File: src/rtl/wall_scroller.sv
// wall_scroller: keeps a small set of scrolling walls for the flappy-style game.
// Each accepted frame tick runs MOVE -> SPAWN -> CHECK -> DONE: walls shift left
// and retire, a new wall is spawned at the right edge from the height generator,
// and the fixed-column bird is tested against every active wall.
module wall_scroller #(
  parameter int SCREEN_W  = 160,
  parameter int SCREEN_H  = 120,
  parameter int WALL_W    = 8,
  parameter int GAP       = 40,
  parameter int SPACING   = 48,
  parameter int SPEED     = 2,
  parameter int MAX_WALLS = 4,
  parameter int BIRD_X    = 30,
  parameter int BIRD_H    = 4,
  localparam int IDX_W    = (MAX_WALLS > 1) ? $clog2(MAX_WALLS) : 1
) (
  input  logic             clock,
  input  logic             resetn,
  input  logic             clear_i,
  input  logic             enable_i,
  input  logic             tick_i,
  input  logic [7:0]       height_in_i,
  output logic             height_ack_o,
  input  logic [6:0]       bird_y_i,
  input  logic [IDX_W-1:0] rd_idx_i,
  output logic             wall_valid_o,
  output logic [7:0]       wall_x_o,
  output logic [6:0]       wall_top_o,
  output logic             busy_o,
  output logic             frame_done_o,
  output logic             hit_o
);

  localparam int TOP_MAX = SCREEN_H - GAP - 1;

  typedef enum logic [2:0] {IDLE, MOVE, SPAWN, CHECK, DONE} state_t;

  state_t                 state_q;
  logic [MAX_WALLS-1:0]   valid_q;
  logic [7:0]             xPos_q [MAX_WALLS];
  logic [6:0]             top_q  [MAX_WALLS];
  logic [7:0]             spawnCnt_q;
  logic [IDX_W-1:0]       spawnIdx_q;
  logic                   heightAck_q;
  logic                   frameDone_q;
  logic                   hit_q;

  logic [MAX_WALLS-1:0]   moveValid_d;
  logic [7:0]             moveX_d [MAX_WALLS];
  logic [7:0]             moveCnt_d;
  logic                   freeFound_d;
  logic [IDX_W-1:0]       freeIdx_d;
  logic [6:0]             topClamp_d;
  logic [MAX_WALLS-1:0]   collide_d;

  // Post-scroll slot state and spawn counter, plus the lowest slot left free by the scroll
  always_comb begin
    logic [8:0] cntSum;
    moveValid_d = valid_q;
    freeFound_d = 1'b0;
    freeIdx_d   = '0;
    for (int i = 0; i < MAX_WALLS; i++) begin
      moveX_d[i] = xPos_q[i];
      if (valid_q[i]) begin
        if ({1'b0, xPos_q[i]} < 9'(SPEED)) begin
          moveValid_d[i] = 1'b0;
        end else begin
          moveX_d[i] = xPos_q[i] - 8'(SPEED);
        end
      end
    end
    for (int i = MAX_WALLS - 1; i >= 0; i--) begin
      if (!moveValid_d[i]) begin
        freeFound_d = 1'b1;
        freeIdx_d   = IDX_W'(i);
      end
    end
    cntSum    = {1'b0, spawnCnt_q} + 9'(SPEED);
    moveCnt_d = (cntSum > 9'd255) ? 8'hFF : cntSum[7:0];
  end

  // Clamp the generator height so the whole gap stays on screen
  always_comb begin
    topClamp_d = (height_in_i <= 8'(TOP_MAX)) ? height_in_i[6:0] : 7'(TOP_MAX);
  end

  // Per-slot collision: bird column inside the wall and bird rows outside the gap
  always_comb begin
    logic [8:0] xExt;
    logic [7:0] birdTop;
    logic [7:0] birdBot;
    logic [7:0] gapTop;
    logic [7:0] gapBot;
    birdTop = {1'b0, bird_y_i};
    birdBot = birdTop + 8'(BIRD_H - 1);
    for (int i = 0; i < MAX_WALLS; i++) begin
      xExt   = {1'b0, xPos_q[i]};
      gapTop = {1'b0, top_q[i]};
      gapBot = gapTop + 8'(GAP - 1);
      collide_d[i] = valid_q[i]
                     && (xExt <= 9'(BIRD_X))
                     && (9'(BIRD_X) <= xExt + 9'(WALL_W - 1))
                     && ((birdTop < gapTop) || (birdBot > gapBot));
    end
  end

  // Frame sequencer: owns every slot register, the spawn counter and the registered pulses
  always_ff @(posedge clock or negedge resetn) begin
    if (!resetn) begin
      state_q     <= IDLE;
      valid_q     <= '0;
      for (int i = 0; i < MAX_WALLS; i++) begin
        xPos_q[i] <= '0;
        top_q[i]  <= '0;
      end
      spawnCnt_q  <= 8'(SPACING);
      spawnIdx_q  <= '0;
      heightAck_q <= 1'b0;
      frameDone_q <= 1'b0;
      hit_q       <= 1'b0;
    end else if (clear_i) begin
      state_q     <= IDLE;
      valid_q     <= '0;
      spawnCnt_q  <= 8'(SPACING);
      heightAck_q <= 1'b0;
      frameDone_q <= 1'b0;
      hit_q       <= 1'b0;
    end else begin
      heightAck_q <= 1'b0;
      frameDone_q <= 1'b0;
      case (state_q)
        IDLE: begin
          if (tick_i && enable_i) begin
            state_q <= MOVE;
          end
        end
        MOVE: begin
          valid_q    <= moveValid_d;
          spawnCnt_q <= moveCnt_d;
          for (int i = 0; i < MAX_WALLS; i++) begin
            xPos_q[i] <= moveX_d[i];
          end
          if ((moveCnt_d >= 8'(SPACING)) && freeFound_d) begin
            heightAck_q <= 1'b1;
            spawnIdx_q  <= freeIdx_d;
          end
          state_q <= SPAWN;
        end
        SPAWN: begin
          if (heightAck_q) begin
            valid_q[spawnIdx_q] <= 1'b1;
            xPos_q[spawnIdx_q]  <= 8'(SCREEN_W);
            top_q[spawnIdx_q]   <= topClamp_d;
            spawnCnt_q          <= '0;
          end
          state_q <= CHECK;
        end
        CHECK: begin
          if (|collide_d) begin
            hit_q <= 1'b1;
          end
          frameDone_q <= 1'b1;
          state_q     <= DONE;
        end
        DONE: begin
          state_q <= IDLE;
        end
        default: begin
          state_q <= IDLE;
        end
      endcase
    end
  end

  // Draw port and status outputs straight from registered state
  always_comb begin
    wall_valid_o = valid_q[rd_idx_i];
    wall_x_o     = xPos_q[rd_idx_i];
    wall_top_o   = top_q[rd_idx_i];
    busy_o       = (state_q != IDLE);
    height_ack_o = heightAck_q;
    frame_done_o = frameDone_q;
    hit_o        = hit_q;
  end

endmodule

File: config.mk
export PLATFORM = ihp-sg13g2
export DESIGN_NAME = wall_scroller
export DESIGN_NICKNAME = d
export VERILOG_FILES = /design/src/rtl/wall_scroller.sv
export SDC_FILE = /design/constraint.sdc
export NUM_CORES = 1
export LEC_CHECK = 0
export BUFFER_PORTS_ARGS = -buffer_cell sg13g2_buf_2
export CAP_MARGIN = 20
export CORE_MARGIN = 22
export CORE_UTILIZATION = 30
export CTS_CLUSTER_DIAMETER = 100
export CTS_CLUSTER_SIZE = 4
export DETAILED_ROUTE_END_ITERATION = 12
export PLACE_DENSITY = 0.47
export SLEW_MARGIN = 10
export SYNTH_ARGS = -nofsm -noshare
export SYNTH_HDL_FRONTEND = slang
export SYNTH_SLANG_ARGS = --single-unit
File: constraint.sdc
create_clock -name clock -period 3.01 [get_ports clock]
set_clock_uncertainty 0.15 [all_clocks]
set_input_delay 0.301 -clock clock [delete_from_list [all_inputs] [get_ports clock]]
set_output_delay 0.301 -clock clock [all_outputs]
set_load 0.005 [all_outputs]
File: ihp-sg13g2_excerpts/config.mk
# From ihp-sg13g2/config.mk (excerpt)
# A value set with ?= is a default, which the design's own settings replace.
export DONT_USE_CELLS += \
sg13g2_lgcp_1 \
sg13g2_sighold \
sg13g2_slgcp_1 \
sg13g2_dfrbp_2
export IO_PLACER_V ?= Metal2
export IO_PLACER_H ?= Metal3
export CORE_MARGIN ?= 17.5
export PLACE_DENSITY ?= 0.65
export MIN_ROUTING_LAYER    ?= Metal2
export MAX_ROUTING_LAYER    ?= Metal5
File: ihp-sg13g2_excerpts/tech.lef
# From ihp-sg13g2/lef/sg13g2_tech.lef (excerpt)
LAYER Metal2
  TYPE ROUTING ;
  DIRECTION VERTICAL ;
  PITCH 0.48 ;
  WIDTH 0.20 ;
END Metal2
LAYER Metal3
  TYPE ROUTING ;
  DIRECTION HORIZONTAL ;
  PITCH 0.42 ;
  WIDTH 0.20 ;
END Metal3
LAYER Metal4
  TYPE ROUTING ;
  DIRECTION VERTICAL ;
  PITCH 0.48 ;
  WIDTH 0.20 ;
END Metal4
LAYER Metal5
  TYPE ROUTING ;
  DIRECTION HORIZONTAL ;
  PITCH 0.42 ;
  WIDTH 0.20 ;
END Metal5
# From ihp-sg13g2/lef/sg13g2_stdcell.lef (excerpt)
SITE CoreSite
  CLASS CORE ;
  SIZE 0.48 BY 3.78 ;
END CoreSite
File: ihp-sg13g2_excerpts/setRC.tcl
# From ihp-sg13g2/setRC.tcl (excerpt)
# Resistance in kohm and capacitance in pF, per um of wire. Final timing uses extracted values instead.
set_layer_rc -layer Metal2 -resistance 2.53519E-03 -capacitance 1.69121E-04
set_layer_rc -layer Metal3 -resistance 1.54329E-03 -capacitance 1.82832E-04
set_layer_rc -layer Metal4 -resistance 6.31424E-04 -capacitance 1.66454E-04
set_layer_rc -layer Metal5 -resistance 6.84051E-04 -capacitance 8.57431E-05
set_wire_rc -signal -resistance 2.07259E-03 -capacitance 1.73072E-04
set_wire_rc -clock -resistance 2.48603E-03 -capacitance 1.44812E-04
File: ihp-sg13g2_excerpts/cells.lib
/* Parts of the Liberty data used for synthesis and timing (excerpt, values as in the source).
   Cells: for some kinds of gate, the type with the most total area after synthesis of the first
   run. Some cells of the worst setup path after synthesis of the first run are included. Delay
   tables are given for some arcs of that path, cut to the rows and columns near its slews and
   loads. Of an arc's conditions, only those that set its delay on the path are kept. The other
   tables are samples, cut to their first index points. Everything else is left out. */
/* ihp-sg13g2/lib/sg13g2_stdcell_typ_1p20V_25C.lib */
library (sg13g2_stdcell_typ_1p20V_25C) {
  delay_model : table_lookup;
  capacitive_load_unit (1,pf);
  leakage_power_unit : "1pW";
  time_unit : "1ns";
  voltage_unit : "1V";
  nom_temperature : 25;
  nom_voltage : 1.2;
  operating_conditions (sg13g2_stdcell_typ_1p20V_25C) {
    process : 1;
    temperature : 25;
    voltage : 1.2;
  }
  lu_table_template (TIMING_DELAY_7x7ds1) {
    variable_1 : input_net_transition;
    variable_2 : total_output_net_capacitance;
  }
  power_lut_template (passive_POWER_7x1ds1) {
    variable_1 : input_transition_time;
  }
  cell (sg13g2_a21o_1) {
    area : 12.7008;
    pin (X) {
      direction : "output";
      function : "((A1*A2)+B1)";
      timing () {
        related_pin : "B1";
        timing_sense : positive_unate;
        timing_type : combinational;
        when : "(A1 * !A2)";
        cell_fall (TIMING_DELAY_7x7ds1) {
          index_1 ("0.0186, 0.0966");
          index_2 ("0.001, 0.0234");
          values ( \
            "0.0901402, 0.154753", \
            "0.12255, 0.187535" \
          );
        }
      }
    }
    pin (A1) {
      direction : "input";
      capacitance : 0.00271758;
      rise_capacitance : 0.00270998;
      fall_capacitance : 0.00272519;
    }
    pin (A2) {
      direction : "input";
      capacitance : 0.00280734;
      rise_capacitance : 0.00285139;
      fall_capacitance : 0.00276328;
    }
    pin (B1) {
      direction : "input";
      capacitance : 0.00263163;
      rise_capacitance : 0.00269596;
      fall_capacitance : 0.00256731;
    }
  }
  cell (sg13g2_buf_4) {
    area : 14.5152;
    pin (X) {
      direction : "output";
      function : "A";
      timing () {
        related_pin : "A";
        timing_sense : positive_unate;
        timing_type : combinational;
        cell_rise (TIMING_DELAY_7x7ds1) {
          index_1 ("0.0186, 0.0966");
          index_2 ("0.001, 0.0936");
          values ( \
            "0.0708627, 0.146472", \
            "0.112562, 0.189354" \
          );
        }
      }
    }
    pin (A) {
      direction : "input";
      capacitance : 0.00370215;
      rise_capacitance : 0.0038592;
      fall_capacitance : 0.00354511;
    }
  }
  cell (sg13g2_dfrbpq_1) {
    area : 48.9888;
    cell_leakage_power : 510.516;
    pin (Q) {
      direction : "output";
      function : "IQ";
    }
    pin (CLK) {
      direction : "input";
      capacitance : 0.00276968;
      rise_capacitance : 0.00296935;
      fall_capacitance : 0.00253673;
      internal_power () {
        rise_power (passive_POWER_7x1ds1) {
          index_1 ("0.0186, 0.0966");
          values ( \
            "0.0110468, 0.0106605" \
          );
        }
      }
    }
    pin (D) {
      direction : "input";
      capacitance : 0.00141962;
      rise_capacitance : 0.00140953;
      fall_capacitance : 0.00142972;
    }
    pin (RESET_B) {
      direction : "input";
      capacitance : 0.00508666;
      rise_capacitance : 0.00509659;
      fall_capacitance : 0.00507838;
    }
    ff (IQ,IQN) {
      clear : "RESET_B'";
      clocked_on : "CLK";
      next_state : "D";
    }
  }
  cell (sg13g2_mux4_1) {
    area : 38.1024;
    cell_leakage_power : 464.975;
    pin (X) {
      direction : "output";
      function : "(A0*(!S0*!S1))+(A1*(S0*!S1))+(A2*(!S0*S1))+(A3*(S0*S1))";
    }
    pin (A0) {
      direction : "input";
      capacitance : 0.0027824;
      rise_capacitance : 0.00282588;
      fall_capacitance : 0.00273892;
    }
    pin (A1) {
      direction : "input";
      capacitance : 0.00275974;
      rise_capacitance : 0.00280055;
      fall_capacitance : 0.00271894;
    }
    pin (A2) {
      direction : "input";
      capacitance : 0.00278105;
      rise_capacitance : 0.0028228;
      fall_capacitance : 0.0027393;
    }
    pin (A3) {
      direction : "input";
      capacitance : 0.00284281;
      rise_capacitance : 0.00288339;
      fall_capacitance : 0.00280222;
    }
    pin (S0) {
      direction : "input";
      capacitance : 0.00824878;
      rise_capacitance : 0.00983066;
      fall_capacitance : 0.0066669;
    }
    pin (S1) {
      direction : "input";
      capacitance : 0.00501805;
      rise_capacitance : 0.0050733;
      fall_capacitance : 0.0049628;
    }
  }
  cell (sg13g2_nand2_1) {
    area : 7.2576;
    cell_leakage_power : 81.2456;
    pin (Y) {
      direction : "output";
      function : "!(A*B)";
      timing () {
        related_pin : "A";
        timing_sense : negative_unate;
        timing_type : combinational;
        cell_fall (TIMING_DELAY_7x7ds1) {
          index_1 ("0.174, 0.3294");
          index_2 ("0.001, 0.0234");
          values ( \
            "0.0657727, 0.201198", \
            "0.083334, 0.257155" \
          );
        }
      }
    }
    pin (A) {
      direction : "input";
      capacitance : 0.00288593;
      rise_capacitance : 0.00292764;
      fall_capacitance : 0.00284422;
    }
    pin (B) {
      direction : "input";
      capacitance : 0.00297812;
      rise_capacitance : 0.00309603;
      fall_capacitance : 0.0028602;
    }
  }
  cell (sg13g2_nor4_1) {
    area : 10.8864;
    pin (Y) {
      direction : "output";
      function : "!(A+B+C+D)";
      timing () {
        related_pin : "B";
        timing_sense : negative_unate;
        timing_type : combinational;
        cell_fall (TIMING_DELAY_7x7ds1) {
          index_1 ("0.0966, 0.174, 0.3294");
          index_2 ("0.001, 0.0234");
          values ( \
            "0.0628627, 0.130771", \
            "0.0823981, 0.167724", \
            "0.109183, 0.224214" \
          );
        }
      }
    }
    pin (A) {
      direction : "input";
      capacitance : 0.00298675;
      rise_capacitance : 0.0029524;
      fall_capacitance : 0.00302109;
    }
    pin (B) {
      direction : "input";
      capacitance : 0.003003;
      rise_capacitance : 0.00299387;
      fall_capacitance : 0.00301212;
    }
    pin (C) {
      direction : "input";
      capacitance : 0.00297233;
      rise_capacitance : 0.00298617;
      fall_capacitance : 0.00295848;
    }
    pin (D) {
      direction : "input";
      capacitance : 0.00283259;
      rise_capacitance : 0.00292446;
      fall_capacitance : 0.00274073;
    }
  }
  cell (sg13g2_o21ai_1) {
    area : 9.072;
    cell_leakage_power : 126.64;
    pin (Y) {
      direction : "output";
      function : "!((A1+A2)*B1)";
      timing () {
        related_pin : "A1";
        timing_sense : negative_unate;
        timing_type : combinational;
        cell_rise (TIMING_DELAY_7x7ds1) {
          index_1 ("0.0186, 0.0966");
          index_2 ("0.001, 0.0234");
          values ( \
            "0.0668415, 0.223627", \
            "0.0953483, 0.256032" \
          );
        }
      }
    }
    pin (A1) {
      direction : "input";
      capacitance : 0.00337155;
      rise_capacitance : 0.00346418;
      fall_capacitance : 0.00327892;
    }
    pin (A2) {
      direction : "input";
      capacitance : 0.0033406;
      rise_capacitance : 0.00352754;
      fall_capacitance : 0.00315366;
    }
    pin (B1) {
      direction : "input";
      capacitance : 0.00320963;
      rise_capacitance : 0.00329962;
      fall_capacitance : 0.00311964;
    }
  }
}
# After elaboration in Yosys (flattened, before gate mapping)
# Cells that the tools add are included.
# word_totals
memories	0
register_bits	80
in_bits	22
mem_bits_rw	0
latch_bits	0
rom_bits	0
output_inout_bits	20
# classes
mul	0
div	0
n_reduce_logical	35
n_mux	60
shifts	0
addsub	14
magnitude_cmp	29
n_eq_ne	14
bitwise_logic	7
# op_table
op	n
8-bit two-way mux	14
32-bit one-hot mux with 2 select lines	1
8-bit by 3-bit adder with 9-bit output, second input constant	4
5-bit by 9-bit <= comparator with 1-bit output, first input constant	4
7-bit by 6-bit adder with 8-bit output, second input constant	4
8-bit > comparator	4
8-bit by 5-bit <= comparator with 1-bit output, second input constant	4
8-bit by 2-bit less-than comparator with 1-bit output, second input constant	4
32-bit two-way mux	1
8-bit by 2-bit subtractor with 8-bit output, second input constant	4
28-bit bitwise mux	1
7-bit less-than comparator	4
7-bit two-way mux	4
24-bit AND	1
24-bit inverter	1
1-bit two-way mux	22
5-bit AND reduction	4
2-bit != test, second input constant	9
8-bit binary-select mux with 2-bit select	1
8-bit demux with 2-bit select	1
1-bit logical AND	16
8-bit one-hot mux with 2 select lines	1
7-bit binary-select mux with 2-bit select	1
7-bit demux with 2-bit select	1
other kinds (30)	48

# Logic depth before layout (Yosys ltp)
# Gate-level depths: netlist of the first run.
# depth
depth_word	11
depth_mapped	14
ltp_nobuf	10

# Worst setup path before layout of the first run
# OpenSTA, ideal clock, no wires.
# synth_path
path_kind	input -> register
from	input port bird_y_i[0]
to	register hit_q (netlist: hit_o)
stages	12
path_slack_ns	1.164
arrival_time_ns	1.576
required_time_ns	2.740
path_buffers	2
cell_sequence	buf_16 -> o21ai_1 -> buf_4 -> xnor2_1 -> nand2_1 -> a21o_1 -> a221oi_1 -> nor4_1 -> a21o_1 -> a221oi_1 -> o21ai_1 -> nand3_1
# synth_via
elab_chain_cells	7
# synth_lines
item	line	rtl
start, declared	24	input logic [6:0] bird_y_i,
7-bit by 2-bit adder with 8-bit output	95	birdBot = birdTop + 8'(BIRD_H - 1);
8-bit > comparator	103	&& ((birdTop < gapTop) || (birdBot > gapBot));
1-bit logical OR	103	
1-bit logical AND	103	
4-bit OR reduction *	159	if (|collide_d) begin
2-bit nonzero test (no line) *	--	
2-bit AND reduction (no line) *	--	
end signal, assigned	120	hit_q <= 1'b0;
end signal, assigned	127	hit_q <= 1'b0;
end signal, assigned	160	hit_q <= 1'b1;
end, declared	46	logic hit_q;
# Mark *: on every way between the ends. The rest lies on a longest branch, timed or not.
# A chain may end at the register's enable or synchronous reset.

# Worst setup path in the final report of the first run
# layout_path
from	input port bird_y_i[1]
to	register hit_q (netlist: hit_o)
# Same word-level chain as after synthesis.

# Use of the excerpt's cells after synthesis of the first run
# synth_cell_usage
lib_cell	n	area_um2
dfrbpq_1	79	3870.1
o21ai_1	101	916.3
nand2_1	94	682.2
mux4_1	16	609.6
a21o_1	12	152.4
nor4_1	13	141.5
buf_4	3	43.5
types not in the excerpt (27)	430	3985.6
all cells	748	10401.4

# Slew, load and delay along the worst setup path after synthesis of the first run
# OpenSTA, ideal clock, no wires.
# synth_path_start
path_kind	input -> register
port_arrival_ns	0.3010
# synth_path_arcs
lib_cell	pins	edge_in_out	in_slew_ns	fanout	load_cap_pF	cell_delay_ns
buf_16	A to X	fall to fall	0.0000	9	0.0336	0.0601
o21ai_1	A1 to Y	fall to rise	0.0217	1	0.0039	0.0880
buf_4	A to X	rise to rise	0.0750	5	0.0197	0.1165
xnor2_1	B to Y	rise to rise	0.0390	8	0.0251	0.1994
nand2_1	A to Y	rise to fall	0.2337	1	0.0027	0.0841
a21o_1	A1 to X	fall to fall	0.0636	1	0.0030	0.1150
a221oi_1	A1 to Y	fall to rise	0.0282	3	0.0080	0.1727
nor4_1	B to Y	rise to fall	0.1692	1	0.0026	0.0871
a21o_1	B1 to X	fall to fall	0.0546	1	0.0030	0.1108
a221oi_1	A1 to Y	fall to rise	0.0280	1	0.0035	0.1328
o21ai_1	A2 to Y	rise to fall	0.1150	1	0.0028	0.0746
nand3_1	A to Y	fall to rise	0.0424	1	0.0014	0.0341
# synth_path_end
arrival_time_ns	1.5762
required_time_ns	2.7398
path_slack_ns	1.1636

==> results of run 1 <==
through the flow:
stage                     setup WS [ps]  hold WS (ps)
after floorplan                    1160           100
after global placement              644           115
after detailed placement            554           123
after CTS                           870          33.8
after global routing                721          34.6
final                               842          46.9
area by class of cell:
| type | count | share of cell area (%) |
|---|---|---|
| Inverter | 45 | 2.17 |
| Timing Repair Buffer | 85 | 6.15 |
| Clock buffer | 17 | 6.65 |
| Sequential cell | 79 | 34.4 |
| Multi-Input combinational cell | 558 | 50.6 |
| Clock inverter | 1 | 0.0483 |
Yosys cell counts, types with 16 or more instances:
cell type	n
a21oi_1	44
a221oi_1	21
a22oi_1	16
and2_1	21
buf_1	53
dfrbpq_1	79
inv_1	45
mux4_1	16
nand2_1	94
nand2b_1	22
nand3_1	34
nor2_1	56
nor3_1	38
o21ai_1	101
critical path, cell delays in order:
cell	delay, ps
buf_2	60
buf_1	150
buf_1	190
buf_1	180
nor2b_1	110
a221oi_1	210
nand2_1	90
a21o_1	130
a221oi_1	250
nor4_1	110
a21o_1	130
a221oi_1	160
o21ai_1	100
nand3_1	40
logic make-up (layout without fill, tap and decap cells):
kind of cell,after synthesis,count (layout)
DFF,79,79
buffers and inverters,111,148
xor gates and xnor gates,13,13
AOI/OAI and AO/OA,196,196
muxes,23,23
and+or+nand+nor,326,326
cell usage in the layout, fill, tap and decap left out, types with 16 or more instances in the layout:
cell type  instances
a21oi_1           44
a221oi_1          21
a22oi_1           16
and2_1            21
buf_1             43
buf_16            16
buf_2             42
dfrbpq_1          79
inv_1             46
mux4_1            16
nand2_1           94
nand2b_1          22
nand3_1           34
nor2_1            56
nor3_1            38
o21ai_1          101
flip-flops by register name, summed over array words and instances (netlist names):
name,count
frame_done_o,1
hit_o,1
spawnIdx_q,2
height_ack_o,1
valid_q,4
state_q,3
top_q,28
xPos_q,32
spawnCnt_q,7
how the worst max path moves through the flow:
stage / endpoint / slack [ps] / depth (start not counted)
final: hit_o$_DFFE_PN0P_ / 840 / 14
after global routing: hit_o$_DFFE_PN0P_ / 720 / 14
after CTS: hit_o$_DFFE_PN0P_ / 870 / 14
after detailed placement: hit_o$_DFFE_PN0P_ / 550 / 14
after global placement: hit_o$_DFFE_PN0P_ / 640 / 14
after floorplan: hit_o$_DFFE_PN0P_ / 1160 / 12
per-layer routing:
metal   routed length [um]  up-vias
Metal5                  53        -
Metal4                 485        2
Metal2               12400     2557
Metal1                   -     2773
Metal3               10900      128
power groups by stage:
| stage | Sequential (mW) | Combinational (mW) | Clock, mW |
|---|---|---|---|
| floorplan | 1.81 | 0.465 | 0 |
| detailed placement | 1.92 | 0.581 | 0 |
| CTS | 1.91 | 0.584 | 1.16 |
| global route | 1.94 | 0.651 | 1.20 |
| global placement | 1.91 | 0.573 | 0 |
| finish | 1.91 | 0.583 | 1.14 |
==> impl_metrics.csv, run 1 <==
group,metric,value,unit
routing,wirelength,23.9,mm
clock_tree,cts_setup_buffers,0,
sta,setup_tns,0,ps
sta,worst_pin_slew,513,ps
power,power,3.63,mW
clock_tree,cts_tree,"done",
routing,drc,0,
global_route,grt_pass1_vias,5441,
die,top_level_ports,42,
clock_tree,ctsHoldBuffers,0,
critical_path,required,3040,ps
final_layout,final_cell_area,11300,um2
die,die_h,230,um
clock_tree,clock_sinks,79,
outcome,violations,"max-fanout violations",
synthesis,ys_seq_elements,79,
die,die_area,53000,um2
routing,routedWlPerCell,30.4,um
placed_design,gp_congestion,0.490,
job,cap_violations,0,
routing,drtPass1Iterations,4,
critical_path,cp.arrival,2200,ps
power,power_frac_comb,16.1,%
routing,vias,5460,
die,taps,0,
die,start_util,30.2,%
clock_tree,clk_latency,300,ps
global_route,track_usage,6.18,%
synthesis,synth_area_leaders,"dfrbpq_1 (37%), o21ai_1 (8.8%), nand2_1 (6.6%)",
sta,rsz0062_at_grt,"false",
power,switching_share,23.2,%
die,placementRows,49,
final_layout,multi_input_area,5700,um2
critical_path,reg2reg_to,"xPos_q[22]$_DFFE_PN0P_",
routing,viasPerCell,6.96,
synthesis,synthMuxAreaShare,7.08,%
final_layout,stdcell_count,785,
worst_hold_path,hold_class,"in -> reg",
clock_tree,clockBufferDepth,2,
final_layout,synthToLayoutAreaGrowth,8.30,%
power,p_sw,0.842,mW
synthesis,synth_top_area_share,37.2,%
critical_path,crit_type,"in -> reg",
synthesis,synth_cells,748,
global_route,use_metal4,0.0759,%
synthesis,yosysSeqAreaShare,37.2,%
clock_tree,tritoncts.num_buffers,17,
placed_design,post-place-cells,767,
final_layout,final_core_util,32.7,%
global_route,metal3_usage,10.1,%
global_route,grt_max_degree,17,
power,p_leak,1490,nW
clock_tree,clkTransAtPathRegs,30,ps
outcome,status,"finished, violations left",
synthesis,avgSynthCellArea,13.9,um2
synthesis,ys_warn_count,1,
placed_design,dpl_cell_area,10500,um2
clock_tree,cts_root_buf,"buf_8",
critical_path,r2r_cells,9,
synthesis,synth_cell_types,34,
routing,detail-route-antenna-nets,0,
global_route,use_metal2,15.1,%
synthesis,syn-num-nets,770,
sta,drv_fanout,1,
synthesis,synth_comb_area_leader,"simple AND/OR/NAND/NOR gates",
power,pwr-share-clk,31.4,%
sta,timing.fmax,0.461,GHz
power,internal_power,2.78,mW
final_layout,regArea,3870,um2
synthesis,syn-cell-area,10400,um2
power,seqPwrFrac,52.5,%
clock_tree,post_cts_resized,0,
global_route,grt.busiest_layer,"Metal2",
sta,slew_violations,0,
placed_design,hpwlAfterDp,19.0,mm
worst_hold_path,whs_path_depth,2,
global_route,antenna_found_initial,0,
synthesis,synth-simple-area-share,26.9,%
synthesis,yosysTopAreaCell,"dfrbpq_1",
worst_hold_path,hold_path_end,"state_q[0]$_DFFE_PN0P_",
worst_hold_path,hp-start,"clear_i",
power,vdd_drop_max,2.92,mV
routing,drtIter0Drc,304,
clock_tree,htreeDepth,4,
final_layout,fillers,2309,
sta,setup_viol,0,
critical_path,path_max_fanout,8,
critical_path,critPathLaunch,"bird_y_i[1]",
die,core,34400,um2
critical_path,reg2reg_from,"state_q[0]$_DFFE_PN0P_",
sta,max_slew_margin,79.5,%
synthesis,synth_xor_xnor_area_share,1.81,%
sta,final-hold-violation-count,0,
power,cellPowerDensity,322,nW/um2
final_layout,n_antenna_cell,0,
final_layout,fin_nets,808,
placed_design,io_buffers,41,
sta,layout_min_cycle_time,2170,ps
global_route,grt_pass1_wl,37.3,mm
die,die_width,230,um
sta,post-route-period-util,72.0,%
synthesis,synth_compound_area_share,19.0,%
critical_path,crit_path_end_kind,"register",
global_route,grt-ovfl-total,0,
critical_path,cp-start-kind,"primary input",
critical_path,r2r_setup_slack,1030,ps
synthesis,synth_ff_type,"dfrbpq_1",
final_layout,drive_gt1_share,8.15,%
No activity file was read; power rests on OpenSTA's default activity.
==> run 2, diff against run 1 <==
--- a/config.mk
+++ b/config.mk
@@ -12,7 +12,7 @@
 export CTS_CLUSTER_DIAMETER = 100
 export CTS_CLUSTER_SIZE = 4
 export DETAILED_ROUTE_END_ITERATION = 12
-export PLACE_DENSITY = 0.47
+export PLACE_DENSITY = 0.49
 export SLEW_MARGIN = 10
 export SYNTH_ARGS = -nofsm -noshare
 export SYNTH_HDL_FRONTEND = slang
==> constraint.sdc (replaced) <==
create_clock -name clock -period 1.8 [get_ports clock]
set_clock_uncertainty 0.15 [all_clocks]
set_input_delay 0.18 -clock clock [delete_from_list [all_inputs] [get_ports clock]]
set_output_delay 0.18 -clock clock [all_outputs]
set_load 0.005 [all_outputs]
==> run 2 against run 1 <==
The flow finishes with violations (max-fanout violations, negative setup slack). Via count grew 4.7%. Sequential power grew 63%. Cell area grew 11%. Critical endpoint unchanged. Count of clock-buffer cells in the layout is the same. Wire length grew 4.6%. Non-clock buffer count grew 123. Power grew 71%. Core utilization grew 3.7 points. Worst setup slack lost 850 ps.
==> impl_metrics.csv, run 2 (synthesis results as in run 1) <==
group,metric,value,unit
final_layout,largest_register,"xPos_q",
critical_path,cp-start-kind,"register",
die,core,34400,um2
global_route,grt-ovfl-total,0,
routing,wl_metal3,11.5,mm
global_route,antenna_found_initial,0,
critical_path,path_max_fanout,4,
sta,drv_fanout,1,
die,placementRows,49,
die,top_level_ports,42,
sta,layout_min_cycle_time,1810,ps
final_layout,multi_input_area,5790,um2
clock_tree,clkTransAtPathRegs,30,ps
routing,vias,5719,
clock_tree,cts_tree,"done",
routing,viasPerCell,6.30,
critical_path,crit_type,"reg -> reg",
global_route,grt_pass1_wl,39.3,mm
worst_hold_path,whs_path_depth,3,
routing,drc,0,
power,cellPowerDensity,496,nW/um2
sta,slew_violations,0,
worst_hold_path,hp-start,"clear_i",
global_route,track_usage,6.51,%
final_layout,regArea,3880,um2
critical_path,required,1820,ps
sta,post-route-period-util,100,%
die,taps,0,
final_layout,layout_commonest_cell,"buf_1",
global_route,grt_pass1_vias,5900,
placed_design,dpl_cell_area,11500,um2
worst_hold_path,hold_path_end,"state_q[0]$_DFFE_PN0P_",
die,die_area,53000,um2
job,cap_violations,0,
sta,fin_ws,-8.73,ps
clock_tree,cts_root_buf,"buf_8",
sta,setup_viol,1,
clock_tree,htreeDepth,4,
routing,wirelength,24.9,mm
sta,timing.fmax,0.553,GHz
routing,metal4_length,600,um
sta,worst_pin_slew,407,ps
routing,routedWlPerCell,27.5,um
final_layout,fin_nets,931,
worst_hold_path,hold_class,"in -> reg",
routing,top_layer_used,"Metal4",
critical_path,cp.arrival,1830,ps
sta,final-hold-violation-count,0,
routing,drtIter0Drc,286,
final_layout,reg_top3,"xPos_q x32, top_q x28, spawnCnt_q x7",
critical_path,crit_path_end_kind,"register",
die,die_h,230,um
clock_tree,clockBufferDepth,2,
final_layout,final_cell_area,12500,um2
final_layout,drive_gt1_share,12.9,%
placed_design,gp_congestion,0.481,
final_layout,final_cell_mix,"buf_1 (122), o21ai_1 (101), nand2_1 (92)",
clock_tree,clock_sinks,79,
routing,metal2_length,12.8,mm
final_layout,largest_reg_flops,32,
final_layout,fillers,2298,
clock_tree,clk_latency,300,ps
sta,max_slew_margin,83.8,%
die,die_width,230,um
power,p_leak,1420,nW
global_route,grt_max_degree,17,
outcome,status,"finished, violations left",
final_layout,synthToLayoutAreaGrowth,20.5,%
clock_tree,tritoncts.num_buffers,17,
placed_design,io_buffers,41,
critical_path,r2r_cells,11,
die,start_util,30.2,%
critical_path,reg2reg_from,"top_q[0]$_DFFE_PN0P_",
critical_path,reg2reg_to,"hit_o$_DFFE_PN0P_",
outcome,violations,"max-fanout violations, negative setup slack",
power,vdd_drop_max,6.98,mV
placed_design,hpwlAfterDp,20.0,mm
routing,drtPass1Iterations,4,
critical_path,r2r_setup_slack,-9,ps
routing,detail-route-antenna-nets,0,
sta,rsz0062_at_grt,"true",
final_layout,final_core_util,36.4,%
final_layout,n_antenna_cell,0,
-- run 2: cell count changes in the layout (fill, tap and decap cells not counted), sizes merged --
cell,delta
dlygate4sd3,+9
buf,+114
-- run 2: layout make-up --
type                    instances  area share [%]
clock buffers                  17            5.98
clock inverters                 1          0.0434
inverters                      45            1.95
multi-input cells             558            46.2
flip-flops and latches         79            30.9
repair buffers                208            14.9
-- run 2: worst max-delay path: stages (launching register included) --
cell and delay [ps]:
dfrbpq_2 220, mux2_1 130, a221oi_1 190, nand2_1 90
a21o_1 130, a221oi_1 160, buf_2 130, a21o_1 80
nand3_1 80, a221oi_1 180, o21ai_1 100, nand3_1 50
-- run 2: report_power, final --
| group | total (mW) | switching (mW) | internal, mW |
|---|---|---|---|
| logic | 1.18 | 0.607 | 0.573 |
| registers | 3.12 | 0.266 | 2.86 |
| clock network | 1.91 | 0.579 | 1.33 |
-- run 2: per-layer routing --
layer	global-route usage, %	vias to the layer above
Metal1	-	3013
Metal2	15.7	2612
Metal3	10.8	94
Metal4	0.135	0
Metal5	0	-
-- run 2: per-stage QoR --
stage	cells	setup TNS [ps]	hold slack [ps]	worst slack (ps)	power [mW]
2_1_floorplan	748	0	100	74.6	3.81
6_report	908	-8.73	18.5	-8.73	6.21
3_5_place_dp	876	-152	129	-152	4.29
5_1_grt	908	-112	24.1	-112	6.50
3_3_place_gp	876	-133	124	-133	4.30
4_1_cts	904	0	9.64	4.37	6.25
-- run 2: timing repair --
item	in CTS	in global routing
setup endpoints to repair	3	27
cloned	0	0
hold endpoints to repair	19	0
hold buffers	9	0
resized for setup	10	12
setup buffers	1	4
pin swaps	6	5
-- run 2: how the worst max path moves through the flow --
stage                           from                end  slack, ps  cells after the start
2_1_floorplan            bird_y_i[0]  hit_o$_DFFE_PN0P_         70                     12
3_3_place_gp             bird_y_i[1]  hit_o$_DFFE_PN0P_       -130                     14
3_5_place_dp             bird_y_i[1]  hit_o$_DFFE_PN0P_       -150                     14
4_1_cts        top_q[21]$_DFFE_PN0P_  hit_o$_DFFE_PN0P_          4                     12
5_1_grt         top_q[0]$_DFFE_PN0P_  hit_o$_DFFE_PN0P_       -110                     12
6_report        top_q[0]$_DFFE_PN0P_  hit_o$_DFFE_PN0P_         -9                     11
==> run 3, diff against run 2 <==
--- a/config.mk
+++ b/config.mk
@@ -12,7 +12,8 @@
 export CTS_CLUSTER_DIAMETER = 100
 export CTS_CLUSTER_SIZE = 4
 export DETAILED_ROUTE_END_ITERATION = 12
-export PLACE_DENSITY = 0.49
+export GPL_TIMING_DRIVEN = 0
+export PLACE_DENSITY = 0.47
 export SLEW_MARGIN = 10
 export SYNTH_ARGS = -nofsm -noshare
 export SYNTH_HDL_FRONTEND = slang
==> constraint.sdc (replaced) <==
create_clock -name clock -period 2.1 [get_ports clock]
set_clock_uncertainty 0.15 [all_clocks]
set_input_delay 0.21 -clock clock [delete_from_list [all_inputs] [get_ports clock]]
set_output_delay 0.21 -clock clock [all_outputs]
set_load 0.005 [all_outputs]
==> run 3 against run 2 <==
First-iteration DRC count decreased by 14%. Count of clock-buffer cells in the layout unchanged. Largest power group unchanged. The run ends with max-fanout violations unresolved. Largest cell class unchanged. Critical path type unchanged. Die area unchanged.
==> impl_metrics.csv, run 3 (synthesis results as in run 1) <==
group,metric,value,unit
final_layout,n_antenna_cell,0,
final_layout,layout_commonest_cell,"o21ai_1",
global_route,grt_pass1_vias,5692,
clock_tree,clockBufferDepth,2,
clock_tree,htreeDepth,4,
sta,rsz0062_at_grt,"false",
die,die_h,230,um
final_layout,synthToLayoutAreaGrowth,15.7,%
die,placementRows,49,
worst_hold_path,hold_class,"in -> reg",
sta,layout_min_cycle_time,1990,ps
critical_path,cp_common_cell,"a22oi_1",
sta,post-route-period-util,94.6,%
critical_path,slowest_stage,"a221oi_1",
clock_tree,cts_root_buf,"buf_8",
routing,wirelength,26.1,mm
die,taps,0,
global_route,antenna_found_initial,0,
critical_path,cp-start-kind,"register",
global_route,track_usage,6.74,%
placed_design,hpwlAfterDp,20.6,mm
routing,vias,5635,
final_layout,final_core_util,35.0,%
final_layout,drive_gt1_share,11.4,%
die,die_area,53000,um2
routing,drc,0,
critical_path,critPathTopFamily,"compound AO/OA/AOI/OAI gates",
die,start_util,30.2,%
power,power_frac_comb,18.4,%
critical_path,path_cells,"inv_1 -> nor2_1 -> xnor2_1 -> a22oi_1 -> a221oi_1 -> nor4_1 -> or4_1 -> a22oi_1 -> o21ai_1 -> nand3_1",
routing,detail-route-antenna-nets,0,
outcome,violations,"max-fanout violations",
job,cap_violations,0,
global_route,grt_max_degree,17,
die,die_width,230,um
critical_path,slowest_delay,350,ps
sta,slew_violations,0,
sta,final-hold-violation-count,0,
sta,max_slew_margin,82.6,%
final_layout,final_cell_area,12000,um2
clock_tree,tritoncts.num_buffers,17,
placed_design,dpl_cell_area,11000,um2
final_layout,final_cell_mix,"o21ai_1 (101), nand2_1 (92), buf_1 (91)",
routing,viasPerCell,6.57,
outcome,status,"finished, violations left",
routing,routedWlPerCell,30.4,um
final_layout,fin_nets,881,
sta,setup_tns,0,ps
power,p_leak,1450,nW
die,top_level_ports,42,
critical_path,cp.arrival,2010,ps
critical_path,path_max_fanout,6,
clock_tree,clock_sinks,79,
global_route,grt_pass1_wl,39.9,mm
critical_path,crit_buf_inv,1,
sta,drv_fanout,1,
final_layout,largest_reg_flops,32,
critical_path,required,2120,ps
power,cellPowerDensity,439,nW/um2
routing,drtIter0Drc,247,
final_layout,largest_register,"xPos_q",
sta,timing.fmax,0.503,GHz
power,internal_power,4.04,mW
placed_design,io_buffers,36,
global_route,grt-ovfl-total,0,
final_layout,reg_top3,"xPos_q x32, top_q x28, spawnCnt_q x7",
power,p_sw,1.24,mW
clock_tree,clk_latency,300,ps
clock_tree,clkTransAtPathRegs,30,ps
sta,setup_viol,0,
power,switching_share,23.4,%
power,vdd_drop_max,13.1,mV
power,pwr-share-clk,31.1,%
sta,worst_pin_slew,437,ps
placed_design,gp_congestion,0.488,
critical_path,crit_type,"reg -> reg",
routing,drtPass1Iterations,4,
sta,hold_ws,30.5,ps
die,core,34400,um2
clock_tree,cts_tree,"done",
critical_path,crit_path_end_kind,"register",
power,seqPwrFrac,50.5,%
-- run 3: cell count changes in the layout (fill, tap and decap cells not counted), moves of 4 or more --
cell,delta
dlygate4sd3_1,-5
buf_8,-4
buf_2,-7
buf_4,-4
dfrbpq_1,+4
dfrbpq_2,-4
buf_1,-31
-- run 3: metrics by stage --
step                      worst slack, ps  cells  power (mW)
after floorplan                       345    748        3.26
after global placement              -61.7    784        3.62
after detailed placement             -256    826        3.63
after CTS                          -0.505    849        5.29
after global routing                 2.99    858        5.51
final                                 113    858        5.28
-- run 3: final timing paths --
check                      depth (start not counted)                     end  slack (ps)              startpoint
max reg2reg                                       10       hit_o$_DFFE_PN0P_         110   top_q[24]$_DFFE_PN0P_
min reg2reg                                        1  xPos_q[24]$_DFFE_PN0P_         150  xPos_q[24]$_DFFE_PN0P_
min in group asynchronous                          2  valid_q[0]$_DFFE_PN0P_          90                  resetn
max in group asynchronous                          4   top_q[25]$_DFFE_PN0P_        1150                  resetn
min                                                3   top_q[18]$_DFFE_PN0P_          30          height_in_i[4]
max                                               10       hit_o$_DFFE_PN0P_         110   top_q[24]$_DFFE_PN0P_
-- run 3: layout make-up --
cell class / instances / area, um2
Buffer: 66 / 584
Clock buffer: 17 / 749
Clock inverter: 1 / 5.44
Fill cell: 2306 / 22400
Inverter: 45 / 247
Multi-Input combinational cell: 558 / 5770
Sequential cell: 79 / 3870
Timing Repair Buffer: 92 / 809
-- run 3: power by group through the flow --
stage	logic [mW]	registers [mW]	clock network [mW]
after detailed placement	0.944	2.69	0
after floorplan	0.666	2.60	0
after CTS	0.961	2.67	1.66
after global placement	0.933	2.68	0
after global routing	1.08	2.70	1.72
final	0.973	2.67	1.64
-- run 3: timing repair --
| item | CTS | global route |
|---|---|---|
| endpoints found under the setup margin | 17 | 29 |
| setup buffers | 1 | 9 |
| pin swaps | 1 | 7 |
| resized for setup | 4 | 21 |
| hold buffers | 4 | 0 |
| endpoints found under the hold margin | 2 | 0 |
-- run 3: routing by layer --
layer   GRT usage, %  vias up  wire length (um)  part of all wire [%]
Metal1             -     2918                 -                     -
Metal2          16.5     2633             13700                    53
Metal3          11.1       80             12000                    46
Metal4             0        4               386                   1.5
Metal5             0        -                 3                 0.012
-- run 3: worst min-delay path, delay by kind of cell --
kind | cells | cell delay, ps
and+or+nand+nor | 1 | 100
AOI/OAI and AO/OA | 1 | 70
buffers and inverters | 1 | 60
